Note: the PDK is modified. The flow below ran on IHP SG13G2 with a modified .lib file, in which the cells' delays, pin capacitances and power were randomly rescaled. The results are therefore not those of the original IHP SG13G2. The other PDK files (.lef, .gds, wire RC) are unchanged.

<file path="config.mk">
export PLATFORM = ihp-sg13g2
export DESIGN_NAME = rr_decode_arbiter_flat
export DESIGN_NICKNAME = d
export VERILOG_FILES = /design/src/rtl/rr_decode_arbiter_if.sv /design/src/rtl/rr_decode_arbiter.sv /design/src/flat_wrapper.sv
export SDC_FILE = /design/constraint.sdc
export NUM_CORES = 1
export LEC_CHECK = 0
export ABC_AREA = 0
export BUFFER_PORTS_ARGS = -buffer_cell sg13g2_buf_2
export CAP_MARGIN = 10
export CORE_ASPECT_RATIO = 0.6
export CORE_MARGIN = 22
export CORE_UTILIZATION = 45
export CTS_CLUSTER_DIAMETER = 40
export DETAILED_ROUTE_END_ITERATION = 16
export LIB_FILES = /design/modified/sg13g2_stdcell_typ_1p20V_25C.lib
export PLACE_DENSITY_LB_ADDON = 0.2
export SYNTH_ARGS = -nofsm -noshare
export SYNTH_HDL_FRONTEND = slang
export SYNTH_SLANG_ARGS = --single-unit
export TNS_END_PERCENT = 5
</file>
<file path="constraint.sdc">
create_clock -name clk -period 2.1 [get_ports clk]
set_clock_uncertainty 0.15 [all_clocks]
set_input_delay 0.42 -clock clk [delete_from_list [all_inputs] [get_ports clk]]
set_output_delay 0.42 -clock clk [all_outputs]
set_load 0.02 [all_outputs]
</file>
<file path="src/rtl/rr_decode_arbiter_if.sv">
// Request/grant bundle between requesters and the round-robin arbiter.
interface rr_decode_arbiter_if #(
    parameter int IDX_W = 3
);
    localparam int N = 1 << IDX_W;

    logic             ena;
    logic [N-1:0]     req;
    logic             done;
    logic [N-1:0]     gnt;
    logic [IDX_W-1:0] gnt_idx;
    logic             gnt_vld;
    logic             timeout;

    modport master (
        output ena, req, done,
        input  gnt, gnt_idx, gnt_vld, timeout
    );

    modport slave (
        input  ena, req, done,
        output gnt, gnt_idx, gnt_vld, timeout
    );
endinterface

</file>
<file path="src/rtl/rr_decode_arbiter.sv">
// Round-robin arbiter with hold timeout, one dead cycle between grants
// and a registered one-hot grant bus.
module rr_decode_arbiter #(
    parameter int IDX_W    = 3,
    parameter int MAX_HOLD = 15
) (
    input logic                clk,
    input logic                rst,
    rr_decode_arbiter_if.slave bus
);
    localparam int N  = 1 << IDX_W;
    localparam int CW = (MAX_HOLD > 0) ? $clog2(MAX_HOLD + 1) : 1;
    localparam logic [CW-1:0] LAST = CW'(MAX_HOLD - 1);

    typedef enum logic [1:0] {
        IDLE,
        GRANT,
        GAP
    } state_t;

    state_t           state;
    logic [IDX_W-1:0] ptr;
    logic [IDX_W-1:0] win;
    logic [IDX_W-1:0] cand;
    logic [CW-1:0]    cnt;
    logic [N-1:0]     gnt_r;
    logic [IDX_W-1:0] idx_r;
    logic             vld_r;
    logic             to_r;
    logic             start;
    logic             hold_end;

    assign start    = bus.ena && (|bus.req);
    assign hold_end = (MAX_HOLD != 0) && (cnt == LAST);

    // Scan downward so the nearest set bit after ptr is the last to win.
    always_comb begin
        win  = ptr;
        cand = '0;
        for (int k = N; k >= 1; k--) begin
            cand = ptr + IDX_W'(k);
            if (bus.req[cand]) win = cand;
        end
    end

    always_ff @(posedge clk or posedge rst) begin
        if (rst) begin
            state <= IDLE;
            ptr   <= '1;
            cnt   <= '0;
            gnt_r <= '0;
            idx_r <= '0;
            vld_r <= 1'b0;
            to_r  <= 1'b0;
        end else begin
            to_r <= 1'b0;
            unique case (state)
                IDLE, GAP: begin
                    if (start) begin
                        state <= GRANT;
                        ptr   <= win;
                        idx_r <= win;
                        gnt_r <= N'(1) << win;
                        vld_r <= 1'b1;
                        cnt   <= '0;
                    end else begin
                        state <= IDLE;
                    end
                end
                GRANT: begin
                    cnt <= cnt + CW'(1);
                    if (!bus.ena) begin
                        state <= IDLE;
                        gnt_r <= '0;
                        vld_r <= 1'b0;
                    end else if (bus.done || !bus.req[idx_r]) begin
                        state <= GAP;
                        gnt_r <= '0;
                        vld_r <= 1'b0;
                    end else if (hold_end) begin
                        state <= GAP;
                        gnt_r <= '0;
                        vld_r <= 1'b0;
                        to_r  <= 1'b1;
                    end
                end
                default: begin
                    state <= IDLE;
                    gnt_r <= '0;
                    vld_r <= 1'b0;
                end
            endcase
        end
    end

    assign bus.gnt     = gnt_r;
    assign bus.gnt_idx = idx_r;
    assign bus.gnt_vld = vld_r;
    assign bus.timeout = to_r;
endmodule

</file>
<file path="src/flat_wrapper.sv">
// flat-port wrapper written by rule: the top's interface ports become plain ports
module rr_decode_arbiter_flat 
#(
    parameter int IDX_W    = 3,
    parameter int MAX_HOLD = 15
)
  (clk, rst, bus_ena, bus_req, bus_done, bus_gnt, bus_gnt_idx, bus_gnt_vld, bus_timeout);
  rr_decode_arbiter_if #(.IDX_W(IDX_W)) bus_i ();
  input logic clk;
  input logic rst;
  input wire logic [$bits(bus_i.ena)-1:0] bus_ena;
  input wire logic [$bits(bus_i.req)-1:0] bus_req;
  input wire logic [$bits(bus_i.done)-1:0] bus_done;
  output wire logic [$bits(bus_i.gnt)-1:0] bus_gnt;
  output wire logic [$bits(bus_i.gnt_idx)-1:0] bus_gnt_idx;
  output wire logic [$bits(bus_i.gnt_vld)-1:0] bus_gnt_vld;
  output wire logic [$bits(bus_i.timeout)-1:0] bus_timeout;
  assign bus_i.ena = bus_ena;
  assign bus_i.req = bus_req;
  assign bus_i.done = bus_done;
  assign bus_gnt = bus_i.gnt;
  assign bus_gnt_idx = bus_i.gnt_idx;
  assign bus_gnt_vld = bus_i.gnt_vld;
  assign bus_timeout = bus_i.timeout;
  rr_decode_arbiter #(.IDX_W(IDX_W), .MAX_HOLD(MAX_HOLD)) u_core (.clk(clk), .rst(rst), .bus(bus_i));
endmodule
</file>
<file path="ihp-sg13g2_excerpts/config.mk">
# Some lines of ihp-sg13g2/config.mk
# The design's config.mk overrides what is set with ?=.
export DONT_USE_CELLS += \
sg13g2_lgcp_1 \
sg13g2_sighold \
sg13g2_slgcp_1 \
sg13g2_dfrbp_2
export MIN_ROUTING_LAYER    ?= Metal2
export MAX_ROUTING_LAYER    ?= Metal5
</file>
<file path="ihp-sg13g2_excerpts/tech.lef">
# Some lines of ihp-sg13g2/lef/sg13g2_tech.lef
LAYER Metal1
  TYPE ROUTING ;
  DIRECTION HORIZONTAL ;
  PITCH 0.42 ;
  WIDTH 0.16 ;
END Metal1
LAYER Metal2
  TYPE ROUTING ;
  DIRECTION VERTICAL ;
  PITCH 0.48 ;
  WIDTH 0.20 ;
END Metal2
LAYER Metal3
  TYPE ROUTING ;
  DIRECTION HORIZONTAL ;
  PITCH 0.42 ;
  WIDTH 0.20 ;
END Metal3
LAYER Metal4
  TYPE ROUTING ;
  DIRECTION VERTICAL ;
  PITCH 0.48 ;
  WIDTH 0.20 ;
END Metal4
LAYER Metal5
  TYPE ROUTING ;
  DIRECTION HORIZONTAL ;
  PITCH 0.42 ;
  WIDTH 0.20 ;
END Metal5
# Some lines of ihp-sg13g2/lef/sg13g2_stdcell.lef
SITE CoreSite
  CLASS CORE ;
  SIZE 0.48 BY 3.78 ;
END CoreSite
</file>
<file path="ihp-sg13g2_excerpts/setRC.tcl">
# Some lines of ihp-sg13g2/setRC.tcl
# Resistance in kohm and capacitance in pF, per um of wire. Final timing uses extracted values instead.
set_layer_rc -layer Metal2 -resistance 2.53519E-03 -capacitance 1.69121E-04
set_layer_rc -layer Metal3 -resistance 1.54329E-03 -capacitance 1.82832E-04
set_layer_rc -layer Metal4 -resistance 6.31424E-04 -capacitance 1.66454E-04
set_layer_rc -layer Metal5 -resistance 6.84051E-04 -capacitance 8.57431E-05
set_wire_rc -signal -resistance 2.07259E-03 -capacitance 1.73072E-04
set_wire_rc -clock -resistance 2.48603E-03 -capacitance 1.44812E-04
</file>
<file path="ihp-sg13g2_excerpts/modified/cells.lib">
/* modified .lib (not the original values) */
/* Excerpt of the modified library that the flow read. Cells: for some kinds of gate, the type with
   the most instances after synthesis (run 1). Some cells of the worst setup path after layout (run
   1) are included. Delay tables are given for some arcs of that path, cut to the rows and columns
   near its slews and loads. Where several tables fit an arc's edges, the slowest sets its delay;
   tables that set no delay on this path are left out. Further tables are examples, with their first
   few index points only. Other cells, attributes and tables are omitted. */
/* /design/modified/sg13g2_stdcell_typ_1p20V_25C.lib (modified) */
library (sg13g2_stdcell_typ_1p20V_25C) {
  delay_model : table_lookup;
  capacitive_load_unit (1,pf);
  leakage_power_unit : "1pW";
  time_unit : "1ns";
  voltage_unit : "1V";
  nom_voltage : 1.2;
  power_lut_template (POWER_7x7ds1) {
    variable_1 : input_transition_time;
    variable_2 : total_output_net_capacitance;
  }
  lu_table_template (TIMING_DELAY_7x7ds1) {
    variable_1 : input_net_transition;
    variable_2 : total_output_net_capacitance;
  }
  power_lut_template (passive_POWER_7x1ds1) {
    variable_1 : input_transition_time;
  }
  cell (sg13g2_a21o_1) {
    area : 12.7008;
    pin (X) {
      direction : "output";
      function : "((A1*A2)+B1)";
      timing () {
        related_pin : "B1";
        timing_sense : positive_unate;
        timing_type : combinational;
        when : "(A1 * !A2)";
        cell_rise (TIMING_DELAY_7x7ds1) {
          index_1 ("0.0186, 0.0966");
          index_2 ("0.001, 0.0234, 0.039, 0.0648");
          values ( \
            "0.0470756, 0.106072, 0.144584, 0.208289", \
            "0.0773843, 0.137769, 0.176402, 0.239987" \
          );
        }
      }
    }
    pin (A1) {
      direction : "input";
      capacitance : 0.00228277;
      rise_capacitance : 0.00227638;
      fall_capacitance : 0.00228916;
    }
    pin (A2) {
      direction : "input";
      capacitance : 0.00235817;
      rise_capacitance : 0.00239517;
      fall_capacitance : 0.00232116;
    }
    pin (B1) {
      direction : "input";
      capacitance : 0.00221057;
      rise_capacitance : 0.00226461;
      fall_capacitance : 0.00215654;
    }
  }
  cell (sg13g2_a21oi_1) {
    area : 9.072;
    cell_leakage_power : 193.466;
    pin (Y) {
      direction : "output";
      function : "!((A1*A2)+B1)";
    }
    pin (A1) {
      direction : "input";
      capacitance : 0.00253169;
      rise_capacitance : 0.00250817;
      fall_capacitance : 0.00255521;
    }
    pin (A2) {
      direction : "input";
      capacitance : 0.00256157;
      rise_capacitance : 0.00260049;
      fall_capacitance : 0.00252265;
    }
    pin (B1) {
      direction : "input";
      capacitance : 0.00241776;
      rise_capacitance : 0.00247699;
      fall_capacitance : 0.00235854;
    }
  }
  cell (sg13g2_and2_1) {
    area : 9.072;
    cell_leakage_power : 269.716;
    pin (X) {
      direction : "output";
      function : "(A*B)";
    }
    pin (A) {
      direction : "input";
      capacitance : 0.00195777;
      rise_capacitance : 0.00195916;
      fall_capacitance : 0.00195637;
    }
    pin (B) {
      direction : "input";
      capacitance : 0.00195281;
      rise_capacitance : 0.00199391;
      fall_capacitance : 0.00191171;
    }
  }
  cell (sg13g2_and3_1) {
    area : 12.7008;
    pin (X) {
      direction : "output";
      function : "(A*B*C)";
      timing () {
        related_pin : "A";
        timing_sense : positive_unate;
        timing_type : combinational;
        cell_rise (TIMING_DELAY_7x7ds1) {
          index_1 ("0.0186, 0.0966, 0.174");
          index_2 ("0.001, 0.0234");
          values ( \
            "0.0683243, 0.125786", \
            "0.092492, 0.150342", \
            "0.110085, 0.169102" \
          );
        }
      }
    }
    pin (A) {
      direction : "input";
      capacitance : 0.0019525;
      rise_capacitance : 0.00194702;
      fall_capacitance : 0.00195798;
    }
    pin (B) {
      direction : "input";
      capacitance : 0.0019361;
      rise_capacitance : 0.00196853;
      fall_capacitance : 0.00190366;
    }
    pin (C) {
      direction : "input";
      capacitance : 0.00194231;
      rise_capacitance : 0.00198399;
      fall_capacitance : 0.00190063;
    }
  }
  cell (sg13g2_buf_1) {
    area : 7.2576;
    cell_leakage_power : 194.158;
    pin (X) {
      direction : "output";
      function : "A";
      timing () {
        related_pin : "A";
        timing_sense : positive_unate;
        timing_type : combinational;
        cell_rise (TIMING_DELAY_7x7ds1) {
          index_1 ("0.0186, 0.0966");
          index_2 ("0.001, 0.0234, 0.039");
          values ( \
            "0.0323056, 0.0749548, 0.103279", \
            "0.0539333, 0.0969982, 0.125369" \
          );
        }
      }
    }
    pin (A) {
      direction : "input";
      capacitance : 0.00212759;
      rise_capacitance : 0.00215517;
      fall_capacitance : 0.00210001;
    }
  }
  cell (sg13g2_dfrbpq_1) {
    area : 48.9888;
    cell_leakage_power : 934.244;
    pin (Q) {
      direction : "output";
      function : "IQ";
      timing () {
        related_pin : "CLK";
        timing_sense : non_unate;
        timing_type : rising_edge;
        cell_rise (TIMING_DELAY_7x7ds1) {
          index_1 ("0.0186, 0.0966");
          index_2 ("0.001, 0.0234");
          values ( \
            "0.0984766, 0.13958", \
            "0.122146, 0.163612" \
          );
        }
      }
    }
    pin (CLK) {
      direction : "input";
      capacitance : 0.00240962;
      rise_capacitance : 0.00258333;
      fall_capacitance : 0.00220696;
      internal_power () {
        rise_power (passive_POWER_7x1ds1) {
          index_1 ("0.0186, 0.0966");
          values ( \
            "0.0117096, 0.0113001" \
          );
        }
      }
    }
    pin (D) {
      direction : "input";
      capacitance : 0.00123507;
      rise_capacitance : 0.00122629;
      fall_capacitance : 0.00124386;
    }
    pin (RESET_B) {
      direction : "input";
      capacitance : 0.00442539;
      rise_capacitance : 0.00443403;
      fall_capacitance : 0.00441819;
    }
    ff (IQ,IQN) {
      clear : "RESET_B'";
      clocked_on : "CLK";
      next_state : "D";
    }
  }
  cell (sg13g2_inv_1) {
    area : 5.4432;
    cell_leakage_power : 85.0543;
    pin (Y) {
      direction : "output";
      function : "!(A)";
      timing () {
        related_pin : "A";
        timing_sense : negative_unate;
        timing_type : combinational;
        cell_rise (TIMING_DELAY_7x7ds1) {
          index_1 ("0.0186, 0.0966");
          index_2 ("0.001, 0.0234, 0.039");
          values ( \
            "0.01748, 0.0721624, 0.108916", \
            "0.0338584, 0.108272, 0.146491" \
          );
        }
      }
    }
    pin (A) {
      direction : "input";
      capacitance : 0.00200722;
      rise_capacitance : 0.00204344;
      fall_capacitance : 0.001971;
    }
  }
  cell (sg13g2_mux2_1) {
    area : 18.144;
    cell_leakage_power : 502.532;
    pin (X) {
      direction : "output";
      function : "(!S*A0)+(S*A1)";
      internal_power () {
        related_pin : "S";
        rise_power (POWER_7x7ds1) {
          index_1 ("0.0186, 0.0966, 0.174");
          index_2 ("0.001, 0.0234");
          values ( \
            "0.00916754, 0.00955194", \
            "0.00907528, 0.0094402", \
            "0.00904377, 0.00933718" \
          );
        }
      }
    }
    pin (A0) {
      direction : "input";
      capacitance : 0.00250249;
      rise_capacitance : 0.00254071;
      fall_capacitance : 0.00246427;
    }
    pin (A1) {
      direction : "input";
      capacitance : 0.00259615;
      rise_capacitance : 0.00263421;
      fall_capacitance : 0.00255809;
    }
    pin (S) {
      direction : "input";
      capacitance : 0.00454528;
      rise_capacitance : 0.00458693;
      fall_capacitance : 0.00450363;
    }
  }
  cell (sg13g2_mux4_1) {
    area : 38.1024;
    pin (X) {
      direction : "output";
      function : "(A0*(!S0*!S1))+(A1*(S0*!S1))+(A2*(!S0*S1))+(A3*(S0*S1))";
      timing () {
        related_pin : "A2";
        timing_sense : positive_unate;
        timing_type : combinational;
        cell_rise (TIMING_DELAY_7x7ds1) {
          index_1 ("0.0186, 0.0966");
          index_2 ("0.001, 0.0234, 0.039");
          values ( \
            "0.112551, 0.176237, 0.211889", \
            "0.139346, 0.203106, 0.238764" \
          );
        }
      }
    }
    pin (A0) {
      direction : "input";
      capacitance : 0.00250416;
      rise_capacitance : 0.00254329;
      fall_capacitance : 0.00246503;
    }
    pin (A1) {
      direction : "input";
      capacitance : 0.00248377;
      rise_capacitance : 0.0025205;
      fall_capacitance : 0.00244705;
    }
    pin (A2) {
      direction : "input";
      capacitance : 0.00250295;
      rise_capacitance : 0.00254052;
      fall_capacitance : 0.00246537;
    }
    pin (A3) {
      direction : "input";
      capacitance : 0.00255853;
      rise_capacitance : 0.00259505;
      fall_capacitance : 0.002522;
    }
    pin (S0) {
      direction : "input";
      capacitance : 0.0074239;
      rise_capacitance : 0.00884759;
      fall_capacitance : 0.00600021;
    }
    pin (S1) {
      direction : "input";
      capacitance : 0.00451624;
      rise_capacitance : 0.00456597;
      fall_capacitance : 0.00446652;
    }
  }
  cell (sg13g2_nand2_1) {
    area : 7.2576;
    cell_leakage_power : 142.18;
    pin (Y) {
      direction : "output";
      function : "!(A*B)";
    }
    pin (A) {
      direction : "input";
      capacitance : 0.00297251;
      rise_capacitance : 0.00301547;
      fall_capacitance : 0.00292955;
    }
    pin (B) {
      direction : "input";
      capacitance : 0.00306746;
      rise_capacitance : 0.00318891;
      fall_capacitance : 0.00294601;
    }
  }
  cell (sg13g2_nand3_1) {
    area : 9.072;
    pin (Y) {
      direction : "output";
      function : "!(A*B*C)";
      timing () {
        related_pin : "C";
        timing_sense : negative_unate;
        timing_type : combinational;
        cell_fall (TIMING_DELAY_7x7ds1) {
          index_1 ("0.0186, 0.0966, 0.174");
          index_2 ("0.001, 0.0234");
          values ( \
            "0.0508645, 0.171337", \
            "0.0737747, 0.199149", \
            "0.0889012, 0.222663" \
          );
        }
      }
    }
    pin (A) {
      direction : "input";
      capacitance : 0.00296616;
      rise_capacitance : 0.00300321;
      fall_capacitance : 0.00292911;
    }
    pin (B) {
      direction : "input";
      capacitance : 0.00309977;
      rise_capacitance : 0.00320836;
      fall_capacitance : 0.00299119;
    }
    pin (C) {
      direction : "input";
      capacitance : 0.00306855;
      rise_capacitance : 0.00319326;
      fall_capacitance : 0.00294383;
    }
  }
  cell (sg13g2_nor2_1) {
    area : 7.2576;
    cell_leakage_power : 90.3866;
    pin (Y) {
      direction : "output";
      function : "!(A+B)";
    }
    pin (A) {
      direction : "input";
      capacitance : 0.00307109;
      rise_capacitance : 0.0030423;
      fall_capacitance : 0.00309987;
    }
    pin (B) {
      direction : "input";
      capacitance : 0.00294825;
      rise_capacitance : 0.0030227;
      fall_capacitance : 0.00287379;
    }
  }
  cell (sg13g2_nor3_1) {
    area : 9.072;
    pin (Y) {
      direction : "output";
      function : "!(A+B+C)";
      timing () {
        related_pin : "B";
        timing_sense : negative_unate;
        timing_type : combinational;
        cell_fall (TIMING_DELAY_7x7ds1) {
          index_1 ("0.0186, 0.0966, 0.174");
          index_2 ("0.001, 0.0234, 0.039");
          values ( \
            "0.0224354, 0.0629848, 0.0903287", \
            "0.0455348, 0.1012, 0.130562", \
            "0.0585365, 0.130138, 0.164528" \
          );
        }
      }
    }
    pin (A) {
      direction : "input";
      capacitance : 0.00304109;
      rise_capacitance : 0.00299983;
      fall_capacitance : 0.00308234;
    }
    pin (B) {
      direction : "input";
      capacitance : 0.00305248;
      rise_capacitance : 0.00304278;
      fall_capacitance : 0.0030622;
    }
    pin (C) {
      direction : "input";
      capacitance : 0.00292775;
      rise_capacitance : 0.00300594;
      fall_capacitance : 0.00284955;
    }
  }
  cell (sg13g2_o21ai_1) {
    area : 9.072;
    cell_leakage_power : 145.636;
    pin (Y) {
      direction : "output";
      function : "!((A1+A2)*B1)";
      timing () {
        related_pin : "A2";
        timing_sense : negative_unate;
        timing_type : combinational;
        cell_rise (TIMING_DELAY_7x7ds1) {
          index_1 ("0.0186, 0.0966");
          index_2 ("0.001, 0.0234");
          values ( \
            "0.0520506, 0.192564", \
            "0.0782287, 0.224273" \
          );
        }
      }
      internal_power () {
        related_pin : "B1";
        rise_power (POWER_7x7ds1) {
          index_1 ("0.0186, 0.0966");
          index_2 ("0.001, 0.0234, 0.039");
          values ( \
            "0.00134639, 0.00175468, 0.00174862", \
            "0.00122446, 0.00156704, 0.00159802" \
          );
        }
      }
    }
    pin (A1) {
      direction : "input";
      capacitance : 0.0028321;
      rise_capacitance : 0.00290991;
      fall_capacitance : 0.00275429;
    }
    pin (A2) {
      direction : "input";
      capacitance : 0.0028061;
      rise_capacitance : 0.00296313;
      fall_capacitance : 0.00264907;
    }
    pin (B1) {
      direction : "input";
      capacitance : 0.00269609;
      rise_capacitance : 0.00277168;
      fall_capacitance : 0.0026205;
    }
  }
  cell (sg13g2_or2_1) {
    area : 9.072;
    cell_leakage_power : 171.194;
    pin (X) {
      direction : "output";
      function : "(A+B)";
      timing () {
        related_pin : "A";
        timing_sense : positive_unate;
        timing_type : combinational;
        cell_fall (TIMING_DELAY_7x7ds1) {
          index_1 ("0.0966, 0.174, 0.3294, 0.6408");
          index_2 ("0.001, 0.0234");
          values ( \
            "0.0769154, 0.118162", \
            "0.0898348, 0.132141", \
            "0.108571, 0.15303", \
            "0.134383, 0.183336" \
          );
        }
      }
    }
    pin (A) {
      direction : "input";
      capacitance : 0.00185156;
      rise_capacitance : 0.00184448;
      fall_capacitance : 0.00185864;
    }
    pin (B) {
      direction : "input";
      capacitance : 0.00172284;
      rise_capacitance : 0.00176172;
      fall_capacitance : 0.00168395;
    }
  }
  cell (sg13g2_xor2_1) {
    area : 14.5152;
    cell_leakage_power : 312.341;
    pin (X) {
      direction : "output";
      function : "(A^B)";
      timing () {
        related_pin : "A";
        timing_sense : non_unate;
        timing_type : combinational;
        cell_rise (TIMING_DELAY_7x7ds1) {
          index_1 ("0.0186, 0.0966, 0.174");
          index_2 ("0.001, 0.0234");
          values ( \
            "0.0328867, 0.106774", \
            "0.0489102, 0.12531", \
            "0.058716, 0.140913" \
          );
        }
      }
    }
    pin (A) {
      direction : "input";
      capacitance : 0.00557291;
      rise_capacitance : 0.00563924;
      fall_capacitance : 0.00550657;
    }
    pin (B) {
      direction : "input";
      capacitance : 0.00498154;
      rise_capacitance : 0.00506027;
      fall_capacitance : 0.00490282;
    }
  }
}
</file>
Results with the modified .lib:
# Cells and area after synthesis (run 1), for the excerpt's cell types
[synth_cells_by_type]
columns = ["lib_cell", "count", "area_um2"]
rows = [
  ["dfrbpq_1", 22, 1077.8],
  ["o21ai_1", 18, 163.3],
  ["nand2_1", 17, 123.4],
  ["mux2_1", 16, 290.3],
  ["nor2_1", 15, 108.9],
  ["a21oi_1", 12, 108.9],
  ["mux4_1", 11, 419.1],
  ["a21o_1", 8, 101.6],
  ["buf_1", 8, 58.1],
  ["inv_1", 7, 38.1],
  ["or2_1", 6, 54.4],
  ["and2_1", 5, 45.4],
  ["nand3_1", 5, 45.4],
  ["nor3_1", 4, 36.3],
  ["xor2_1", 3, 43.5],
  ["and3_1", 2, 25.4],
  ["types not in the excerpt (16)", 41, 495.3],
  ["all cells", 200, 3235.0],
]

# Slew, load and delay along the final worst setup path (run 1)
# With extracted wires. A load is pins plus wire; the timer also models wire resistance, so a delay can differ from the table's value at that load.
[layout_launch]
path_kind = "input -> register"
port_arrival_ns = 0.4200
[layout_arcs]
columns = ["lib_cell", "arc", "edges", "wire_delay_in_ns", "input_slew_ns", "output_load_pF", "cell_delay_ns", "t_out_ns"]
rows = [
  ["buf_2", "A->X", "rise->rise", 0.0000, 0.0001, 0.0190, 0.0484, 0.4684],
  ["buf_1", "A->X", "rise->rise", 0.0001, 0.0312, 0.0307, 0.0914, 0.5599],
  ["mux4_1", "A2->X", "rise->rise", 0.0005, 0.0850, 0.0068, 0.1518, 0.7122],
  ["and3_1", "A->X", "rise->rise", 0.0001, 0.0384, 0.0104, 0.0986, 0.8108],
  ["a21o_1", "B1->X", "rise->rise", 0.0001, 0.0454, 0.0324, 0.1389, 0.9499],
  ["nor3_1", "B->Y", "rise->fall", 0.0005, 0.1244, 0.0034, 0.0568, 1.0072],
  ["a21oi_1", "B1->Y", "fall->rise", 0.0000, 0.0351, 0.0089, 0.0872, 1.0944],
  ["nand3_1", "C->Y", "rise->fall", 0.0001, 0.0902, 0.0224, 0.1908, 1.2852],
  ["or2_1", "A->X", "fall->fall", 0.0002, 0.1802, 0.0075, 0.1029, 1.3884],
  ["o21ai_1", "A2->Y", "fall->rise", 0.0000, 0.0266, 0.0041, 0.0745, 1.4628],
]
[layout_path_end]
t_arrival_ns = 1.4629
t_required_ns = 1.9842
setup_slack_ns = 0.5213

Results with the modified .lib:
==> results of run 1 <==
==> power groups by stage <==
stage / Clock (mW) / Sequential (mW) / Combinational, mW
floorplan: 0 / 0.877 / 1.12
global placement: 0 / 0.853 / 1.31
detailed placement: 0 / 0.857 / 1.37
CTS: 0.220 / 0.853 / 1.37
global route: 0.231 / 0.861 / 1.51
finish: 0.212 / 0.852 / 1.38
==> worst max-delay path, cell delays in order <==
cell,delay [ps]
buf_2,50
buf_1,90
mux4_1,150
and3_1,100
a21o_1,140
nor3_1,60
a21oi_1,90
nand3_1,190
or2_1,100
o21ai_1,70
==> final timing paths <==
path                              startpoint           endpoint  slack (ps)  cells after the start
max                               bus_req[6]  u_core.bus.gnt[6]         520                     10
min                        u_core.bus.gnt[4]  u_core.bus.gnt[4]          40                      2
max reg2reg                    u_core.ptr[0]  u_core.bus.gnt[6]         570                      9
min reg2reg                u_core.bus.gnt[4]  u_core.bus.gnt[4]          40                      2
max in group asynchronous                rst  u_core.bus.gnt[0]        1240                      3
min in group asynchronous                rst      u_core.ptr[2]         390                      2
==> flip-flops by register name (all words and copies together), names as in the netlist <==
signal and count:
u_core.bus.gnt_idx 3, u_core.cnt 4, u_core.bus.timeout 1, u_core.bus.gnt_vld 1, u_core.state 2, u_core.bus.gnt 8, u_core.ptr 3
==> layout make-up <==
class	instances	area, um2
fillers	402	3490
clock buffers	7	90.7
inverters	7	38.1
multi-input cells	155	1930
flip-flops and latches	22	1080
repair buffers	46	377
==> layout by cell type, fill, tap and decap left out, drive strengths merged <==
cell | Yosys | routed
a22oi | 2 | 2
nor3 | 4 | 4
nand3 | 5 | 5
nand2b | 9 | 9
and4 | 1 | 1
or2 | 6 | 6
mux4 | 11 | 11
nor2b | 6 | 6
nand2 | 18 | 18
xnor2 | 2 | 2
or3 | 1 | 1
dfrbpq | 22 | 22
nand4 | 5 | 5
and3 | 2 | 2
a21o | 9 | 9
a21oi | 12 | 12
xor2 | 3 | 3
nor2 | 15 | 15
o21ai | 18 | 18
a221oi | 2 | 2
buf | 16 | 53
inv | 7 | 7
mux2 | 16 | 16
nor4 | 3 | 3
and2 | 5 | 5
==> kinds of logic (layout without fill, tap and decap cells) <==
| logic type | count (synthesis) | in the layout | share of synthesized area |
|---|---|---|---|
| xor gates and xnor gates | 5 | 5 | 0.0224 |
| buffers and inverters | 23 | 60 | 0.0695 |
| and+or+nand+nor | 80 | 80 | 0.220 |
| DFF | 22 | 22 | 0.333 |
| muxes | 27 | 27 | 0.219 |
| AOI/OAI and AO/OA | 43 | 43 | 0.136 |
==> metrics by stage <==
| stage | instances | utilization | hold WS, ps |
|---|---|---|---|
| floorplan | 200 | - | 27.7 |
| global placement | 230 | 0.489 | 31.8 |
| detailed placement | 230 | 0.489 | 34.7 |
| CTS | 237 | 0.502 | 39.8 |
| global route | 237 | 0.502 | 47.1 |
| finish | 237 | 0.502 | 37.9 |
==> layer usage <==
metal | wire, um | up-vias
Metal5 | 0 | -
Metal4 | 124 | 0
Metal3 | 2750 | 32
Metal2 | 3440 | 697
Metal1 | - | 813
==> key figures, run 1 <==
Outcome
  • Outcome: finished clean

Finish
  • Layout area overhead: 8.69%
  • Share of cells above drive strength 1: 0.143
  • Final net count: 249
  • Ant diodes: 0
  • Post-route cell area: 3520 um2

Clocking
  • Post-cts gate resize count: 0
  • CTS tree: done
  • Post-CTS Setup Bufs: 0
  • Worst skew pair latency: 110 ps
  • # hold bufs at CTS: 0
  • Root buf cell: buf_4
  • Htree depth: 2
  • Clock transition at path regs: 30 ps
  • CTS Buf Count: 5
  • CTS Buffer Depth: 2
  • CTS sink count: 22

Global route
  • Global Route Metal2 Usage: 0.134
  • First-pass GRT wire length: 10.4 mm
  • Metal3 Use GR: 0.0820
  • Routing usage on Metal4: 0.000820
  • Total GRT Usage: 0.0527
  • Most Used Layer, Global Route: Metal2
  • Largest net degree at the start of global routing: 9
  • Antenna violations before repair: 0
  • Number of global-route vias before repair: 1646
  • Grt total ovfl: 0

Yosys
  • Post-synth cell types: 32
  • #FFs+latches synth: 22
  • Top FF cell, synth: dfrbpq_1
  • Top-count cell post-synth: dfrbpq_1
  • Syn Nets: 212
  • Yosys warns: 1
  • Syn_area_per_cell: 16.2 um2
  • Leading area contributor after synthesis: dfrbpq_1
  • Post-Syn Instances: 200
  • Ranking of synthesized cells by area: dfrbpq_1, mux4_1, mux2_1
  • Top cells by count, synth: dfrbpq_1, o21ai_1, nand2_1, mux2_1, nor2_1
  • Post-synthesis sequential area ratio: 0.333
  • Synth top area share: 0.333
  • Syn Std Cell Area: 3240 um2

Pwr
  • Switching share of power: 0.347
  • PD cells: 695 nW/um2
  • Total chip power: 2.44 mW
  • Peak VDD IR: 3.81 mV
  • Internal Pwr Total: 1.59 mW
  • Pleak: 307 nW
  • Seq pwr share: 0.349
  • Sw power: 0.848 mW
  • Combinational power share: 0.565
  • Clock power frac: 0.087

Floorplanning
  • Die area: 16800 um2
  • Initial core utilization: 0.462
  • FP Rows: 17
  • Core Footprint: 7000 um2
  • Die W: 153 um
  • Die H: 110 um
  • Tap Cells: 0
  • IO Pins: 25

Timing
  • Fin. Hold Viols: 0
  • Setup ws final: 521 ps
  • Slew margin rel.: 0.928
  • RSZ-0062 raised after global routing: false
  • Max-fanout violation count: 0
  • Tmin final: 1580 ps
  • Pins Over Slew Limit: 0
  • Setup_tns: 0 ps
  • Maximum clock frequency: 633 MHz
  • Worst-margin pin slew: 180 ps
  • Tcrit/Tclk final: 0.752
  • Endpoints failing setup: 0

Routing
  • Drt first pass iters: 4
  • Detailed Route WL: 6.31 mm
  • Residual DRC count: 0
  • Drt first-iter violations: 62
  • Post-DR vias/cell: 6.51
  • WL/cell: 26.6 um
  • Final ANT Viol Nets: 0
  • Via count: 1542

Placement
  • GPL Wtd Cong: 0.484
  • Port bufs: 24
  • Pre-CTS setup slack: 407 ps
  • Final HPWL DP: 5.07 mm
  • DP Area: 3430 um2

Setup path
  • Worst Path Arrival: 1460 ps
  • CP endpoint kind: register
  • Worst Path Max Fanout: 7
  • CP startpoint kind: input pin
  • Critical path class: input pin to register
  • WP data required: 1980 ps

Min path
  • Min-delay worst type: register to register

Flow run
  • # Max-Cap Violations: 0
(Power assumes the default switching activity.)
==> run 2, diff against run 1 <==
--- a/config.mk
+++ b/config.mk
@@ -5,10 +5,9 @@
 export SDC_FILE = /design/constraint.sdc
 export NUM_CORES = 1
 export LEC_CHECK = 0
-export ABC_AREA = 0
+export ABC_AREA = 1
 export BUFFER_PORTS_ARGS = -buffer_cell sg13g2_buf_2
 export CAP_MARGIN = 10
-export CORE_ASPECT_RATIO = 0.6
 export CORE_MARGIN = 22
 export CORE_UTILIZATION = 45
 export CTS_CLUSTER_DIAMETER = 40
==> constraint.sdc (replaced) <==
create_clock -name clk -period 1.5 [get_ports clk]
set_clock_uncertainty 0.15 [all_clocks]
set_input_delay 0.3 -clock clk [delete_from_list [all_inputs] [get_ports clk]]
set_output_delay 0.3 -clock clk [all_outputs]
set_load 0.02 [all_outputs]
Results with the modified .lib:
==> run 2 against run 1 <==
Clock-buffer cell count is the same. First-iteration DRC count shrank 39%. Register-to-register slack lost 420 ps. Non-clock buffer count shrank 7. Area after synthesis shrank 12%. Global-route usage shrank 0.15 points. Via count shrank 3.2%. Highest routed layer unchanged.
==> key figures, run 2 <==
Clocking
  • CTS sink count: 22 (unchanged)
  • Clock transition at path regs: 20 ps (about the same)
  • CTS Buf Count: 5 (unchanged)
  • CTS Buffer Depth: 2 (unchanged)
  • Root buf cell: buf_4
  • CTS tree: done
  • Worst skew pair latency: 110 ps (about the same)
  • # hold bufs at CTS: 0 (unchanged)
  • Htree depth: 2 (unchanged)

Finish
  • Largest register FFs: 8 (unchanged)
  • Commonest non-fill, non-tap cells in the layout: nor2_1, nand2_1, buf_2
  • Share of cells above drive strength 1: 0.168 (+0.0244)
  • Final net count: 286 (+15%)
  • Ant diodes: 0 (unchanged)
  • Commonest non-fill, non-tap cell in the layout: nor2_1
  • Post-route cell area: 3210 um2 (-8.8%)
  • Layout area overhead: 12.2%

Yosys
  • Ranking of synthesized cells by area: dfrbpq_1, nor2_1, nand2_1
  • Post-Syn Instances: 231 (+16%)
  • Syn Nets: 243 (+15%)
  • Top-count cell post-synth: nor2_1
  • Post-synth cell types: 28 (-13%)
  • Top cells by count, synth: nor2_1, nand2_1, dfrbpq_1, inv_1
  • Synth top area share: 0.377 (+0.0440)
  • Top FF cell, synth: dfrbpq_1
  • Yosys warns: 1 (unchanged)
  • #FFs+latches synth: 22 (unchanged)
  • Leading area contributor after synthesis: dfrbpq_1
  • Post-synthesis sequential area ratio: 0.377 (+0.0440)
  • Syn Std Cell Area: 2860 um2 (-12%)
  • Syn_area_per_cell: 12.4 um2 (-24%)

Placement
  • GPL Wtd Cong: 0.486 (+0.39%)
  • Final HPWL DP: 4.32 mm (-15%)
  • Port bufs: 24 (unchanged)
  • DP Area: 3090 um2 (-9.7%)

Routing
  • Post-DR vias/cell: 5.45 (-16%)
  • Final ANT Viol Nets: 0 (unchanged)
  • Detailed Route WL: 5.33 mm (-16%)
  • Residual DRC count: 0 (unchanged)
  • Drt first pass iters: 4 (unchanged)
  • WL/cell: 19.4 um (-27%)
  • Drt first-iter violations: 38 (-39%)
  • Via count: 1493 (-3.2%)

Timing
  • Tcrit/Tclk final: 0.920
  • Max-fanout violation count: 0 (unchanged)
  • Endpoints failing setup: 0 (unchanged)
  • Fin. Hold Viols: 0 (unchanged)
  • Maximum clock frequency: 725 MHz
  • Setup_tns: 0 ps (unchanged)
  • Slew margin rel.: 0.939 (+0.0109)
  • Pins Over Slew Limit: 0 (unchanged)
  • Tmin final: 1380 ps
  • Worst-margin pin slew: 153 ps (-27.4 ps)

Global route
  • Number of global-route vias before repair: 1563 (-5.0%)
  • Antenna violations before repair: 0 (unchanged)
  • Largest net degree at the start of global routing: 9 (unchanged)
  • Grt total ovfl: 0 (unchanged)
  • Total GRT Usage: 0.0512 (-0.00152)
  • First-pass GRT wire length: 9.16 mm (-12%)

Floorplanning
  • Die H: 124 um (+13%)
  • IO Pins: 25 (unchanged)
  • Core Footprint: 5990 um2 (-14%)
  • Initial core utilization: 0.477 (+0.0152)
  • Die W: 124 um (-19%)
  • FP Rows: 20 (+3)
  • Die area: 15300 um2 (-9.1%)
  • Tap Cells: 0 (unchanged)

Min path
  • Min-delay worst type: register to register

Setup path
  • CP startpoint kind: input pin
  • Worst Path Max Fanout: 6 (-1)
  • CP endpoint kind: register
  • Critical path class: input pin to register
  • WP data required: 1390 ps (-590 ps)
  • Worst Path Arrival: 1270 ps (-190 ps)

Flow run
  • # Max-Cap Violations: 0 (unchanged)

Outcome
  • Outcome: finished clean
## run 2: cell count changes after synthesis, sizes merged, moves of 6 or more
cell and change:
nand3 +10, a21o -6, mux2 -16, inv +18, o21ai -6, nand2b -8
buf -13, nand2 +27, mux4 -11, nor2 +43
## run 2: final timing paths
kind                               start                  to  slack [ps]  cells after the start
max in group asynchronous            rst   u_core.bus.gnt[7]         770                      3
min in group asynchronous            rst  u_core.bus.timeout         270                      2
setup reg to reg           u_core.ptr[0]   u_core.bus.gnt[5]         150                     15
setup / recovery              bus_req[4]   u_core.bus.gnt[5]         120                     15
hold / removal             u_core.cnt[3]       u_core.cnt[3]          40                      1
hold reg to reg            u_core.cnt[3]       u_core.cnt[3]          40                      1
## run 2: final cells by class
type,count,area (um2)
fillers,380,2780
repair buffers,39,327
flip-flops and latches,22,1080
multi-input cells,181,1560
clock buffers,7,90.7
inverters,25,149
## run 2: cell families after synthesis
logic type	after synthesis	synth area share
buf+inv	28	0.0794
flops	22	0.377
xor+xnor	5	0.0254
compound gates	32	0.108
simple gates	144	0.410
## run 2: per-stage QoR
stage,utilization,worst slack (ps),instances,hold WS [ps]
finish,0.535,120,274,42.0
detailed placement,0.516,-48.1,265,42.3
floorplan,-,239,231,28.3
global route,0.535,-14.8,274,54.0
CTS,0.532,46.9,272,44.5
global placement,0.516,-28.7,265,38.5
## run 2: critical path, cell delays in order
cell and delay, ps:
buf_2 50, nor2_1 50, nor2_1 40, a22oi_1 120, nand3_1 140, nor2_1 60
nor2b_1 90, nor2b_1 30, nor2b_2 30, nor2b_1 30, nor2b_2 50, nor2_1 40
nor2_2 90, nand3_1 100, nand2_1 40
## run 2: what timing repair did
item / in CTS / in global routing
resized for setup: 0 / 2
setup endpoints to repair: 0 / 11
setup buffers: 0 / 2
## run 2: metal layers
| metal | track usage | up-vias | wire length [um] |
|---|---|---|---|
| Metal3 | 0.0851 | 6 | 2350 |
| Metal1 | - | 840 | - |
| Metal5 | 0 | - | 0 |
| Metal2 | 0.124 | 647 | 2950 |
| Metal4 | 0 | 0 | 26 |
Power of run 2 is not shown: default switching activity piles up to over one toggle a cycle in this logic, so the estimate is an artifact.
==> run 3, diff against run 2 <==
--- a/config.mk
+++ b/config.mk
@@ -5,9 +5,8 @@
 export SDC_FILE = /design/constraint.sdc
 export NUM_CORES = 1
 export LEC_CHECK = 0
-export ABC_AREA = 1
 export BUFFER_PORTS_ARGS = -buffer_cell sg13g2_buf_2
-export CAP_MARGIN = 10
+export CORE_ASPECT_RATIO = 0.6
 export CORE_MARGIN = 22
 export CORE_UTILIZATION = 45
 export CTS_CLUSTER_DIAMETER = 40
==> constraint.sdc (replaced) <==
create_clock -name clk -period 1.5 [get_ports clk]
set_clock_uncertainty 0.15 [all_clocks]
set_input_delay 0.15 -clock clk [delete_from_list [all_inputs] [get_ports clk]]
set_output_delay 0.15 -clock clk [all_outputs]
set_load 0.02 [all_outputs]
Results with the modified .lib:
==> run 3 against run 2 <==
Non-clock buffer count grew 8. Global-route usage is essentially flat. Routed wire length grew 15%. Maximum frequency grew 0.73%. Via count grew 2.9%. Setup slack gained 10 ps. Core utilization shrank 2.9 points. Clock-buffer cell count is the same. Critical path depth shrank 4. Final cell count shrank 13%. Highest routed layer unchanged.
==> key figures, run 3 (synthesis results as in run 1) <==
Timing
  • Maximum clock frequency: 730 MHz (+0.73%)
  • RSZ-0062 raised after global routing: false
  • Final hold slack: 1.22 ps (-40.7 ps)
  • Tmin final: 1370 ps (-9.99 ps)
  • Setup_tns: 0 ps (unchanged)
  • Worst-margin pin slew: 176 ps (+23.7 ps)
  • Pins Over Slew Limit: 0 (unchanged)
  • Endpoints failing setup: 0 (unchanged)
  • Slew margin rel.: 0.930 (-0.00945)
  • Fin. Hold Viols: 0 (unchanged)
  • Max-fanout violation count: 0 (unchanged)
  • Tcrit/Tclk final: 0.913 (-0.00666)

Finish
  • Largest register FFs: 8 (unchanged)
  • Layout area overhead: 9.70%
  • Share of cells above drive strength 1: 0.168 (+0.000184)
  • Final net count: 250 (-13%)
  • Commonest non-fill, non-tap cells in the layout: buf_2, dfrbpq_1, o21ai_1
  • Ant diodes: 0 (unchanged)
  • Commonest non-fill, non-tap cell in the layout: buf_2

Global route
  • Number of global-route vias before repair: 1616 (+3.4%)
  • Largest net degree at the start of global routing: 9 (unchanged)
  • First-pass GRT wire length: 10.1 mm (+10%)
  • Total GRT Usage: 0.0507 (-0.000495)
  • Antenna violations before repair: 0 (unchanged)
  • Grt total ovfl: 0 (unchanged)

Flow run
  • # Max-Cap Violations: 0 (unchanged)

Pwr
  • Peak VDD IR: 13.2 mV
  • Internal Pwr Total: 2.30 mW
  • Combinational power share: 0.561
  • Seq pwr share: 0.352
  • Sw power: 1.15 mW
  • PD cells: 974 nW/um2
  • Switching share of power: 0.334
  • Total chip power: 3.46 mW
  • Pleak: 300 nW
  • Clock power frac: 0.086

Floorplanning
  • Tap Cells: 0 (unchanged)
  • Die area: 16800 um2 (+10%)
  • Initial core utilization: 0.462 (-0.0152)
  • Core Footprint: 7000 um2 (+17%)
  • Die H: 110 um (-11%)
  • IO Pins: 25 (unchanged)
  • FP Rows: 17 (-15%)
  • Die W: 153 um (+24%)

Placement
  • Port bufs: 24 (unchanged)
  • GPL Wtd Cong: 0.484 (-0.41%)
  • Final HPWL DP: 4.94 mm (+14%)

Setup path
  • WP data required: 1390 ps (about the same)
  • CP startpoint kind: register
  • Worst Path Arrival: 1260 ps (about the same)
  • Critical path cell sequence: buf_8, buf_2, mux2_1, mux4_1, nor2_1, o21ai_1, a21o_2, nand3_1, buf_2, nand2b_1, o21ai_1
  • Critical path's largest stage delay: 180 ps (+40 ps)
  • Slowest-stage cell, CP: dfrbpq_1
  • Worst Path Max Fanout: 8 (+2)
  • CP endpoint kind: register
  • Critical path class: register to register

Clocking
  • CTS tree: done
  • CTS sink count: 22 (unchanged)
  • CTS Buf Count: 5 (unchanged)
  • Worst skew pair latency: 120 ps (about the same)
  • CTS Buffer Depth: 2 (unchanged)
  • Post-cts gate resize count: 0 (unchanged)
  • Htree depth: 2 (unchanged)
  • Clock transition at path regs: 30 ps (about the same)
  • Root buf cell: buf_4

Min path
  • Min-delay worst type: input pin to register

Routing
  • Post-DR vias/cell: 6.45 (+18%)
  • Via count: 1536 (+2.9%)
  • Residual DRC count: 0 (unchanged)
  • Final ANT Viol Nets: 0 (unchanged)
  • Drt first pass iters: 4 (unchanged)
  • Drt first-iter violations: 93 (+140%)
  • Detailed Route WL: 6.15 mm (+15%)
  • WL/cell: 25.8 um (+33%)

Outcome
  • Outcome: finished clean
[run 3: cell type report]
cell class	instances	area, um2
Inverter	7	38.1
Multi-Input combinational cell	155	1930
Sequential cell	22	1080
Clock buffer	7	90.7
Timing Repair Buffer	47	410
Fill cell	420	3450
[run 3: path summary, 6_finish.rpt]
kind | start | endpoint | slack (ps) | cells after the start
max | u_core.ptr[1] | u_core.bus.gnt[5] | 130 | 11
min | bus_ena | u_core.state[1] | 1 | 2
max reg2reg | u_core.ptr[1] | u_core.bus.gnt[5] | 130 | 11
min reg2reg | u_core.bus.gnt[0] | u_core.bus.gnt[0] | 40 | 2
max in group asynchronous | rst | u_core.cnt[0] | 920 | 3
min in group asynchronous | rst | u_core.bus.gnt_idx[2] | 120 | 2
[run 3: worst max-delay path: cells and delay by family, from the launching register on]
family / cells / cell delay [ps]
multiplexers: 2 / 290
buffers and inverters: 3 / 210
AO/OA/AOI/OAI: 3 / 300
flip-flops: 1 / 180
AND/OR/NAND/NOR: 3 / 170
[run 3: power by group through the flow]
stage | Sequential, mW | Clock, mW | Combinational [mW]
3_3_place_gp | 1.22 | 0 | 1.86
5_1_grt | 1.23 | 0.325 | 2.13
4_1_cts | 1.22 | 0.304 | 1.88
2_1_floorplan | 1.23 | 0 | 1.56
6_report | 1.22 | 0.299 | 1.94
3_5_place_dp | 1.22 | 0 | 1.87
[run 3: what timing repair did]
action	CTS	global route
setup buffers	0	2
endpoints found under the setup margin	0	6
hold buffers	0	0
[run 3: stage by stage]
step                      setup slack (ps)  area, um2  instances  utilization
after global routing                  15.7       3550        238        0.507
after CTS                             71.5       3530        236        0.505
after floorplan                        315       3240        200            -
after global placement                97.5       3440        229        0.492
final                                  130       3550        238        0.507
after detailed placement              84.5       3440        229        0.492
[run 3: routing by layer]
metal | GRT usage | wire [um] | vias up
Metal2 | 0.122 | 3280 | 710
Metal5 | 0 | 0 | -
Metal4 | 0 | 47 | 0
Metal1 | - | - | 818
Metal3 | 0.0847 | 2830 | 8
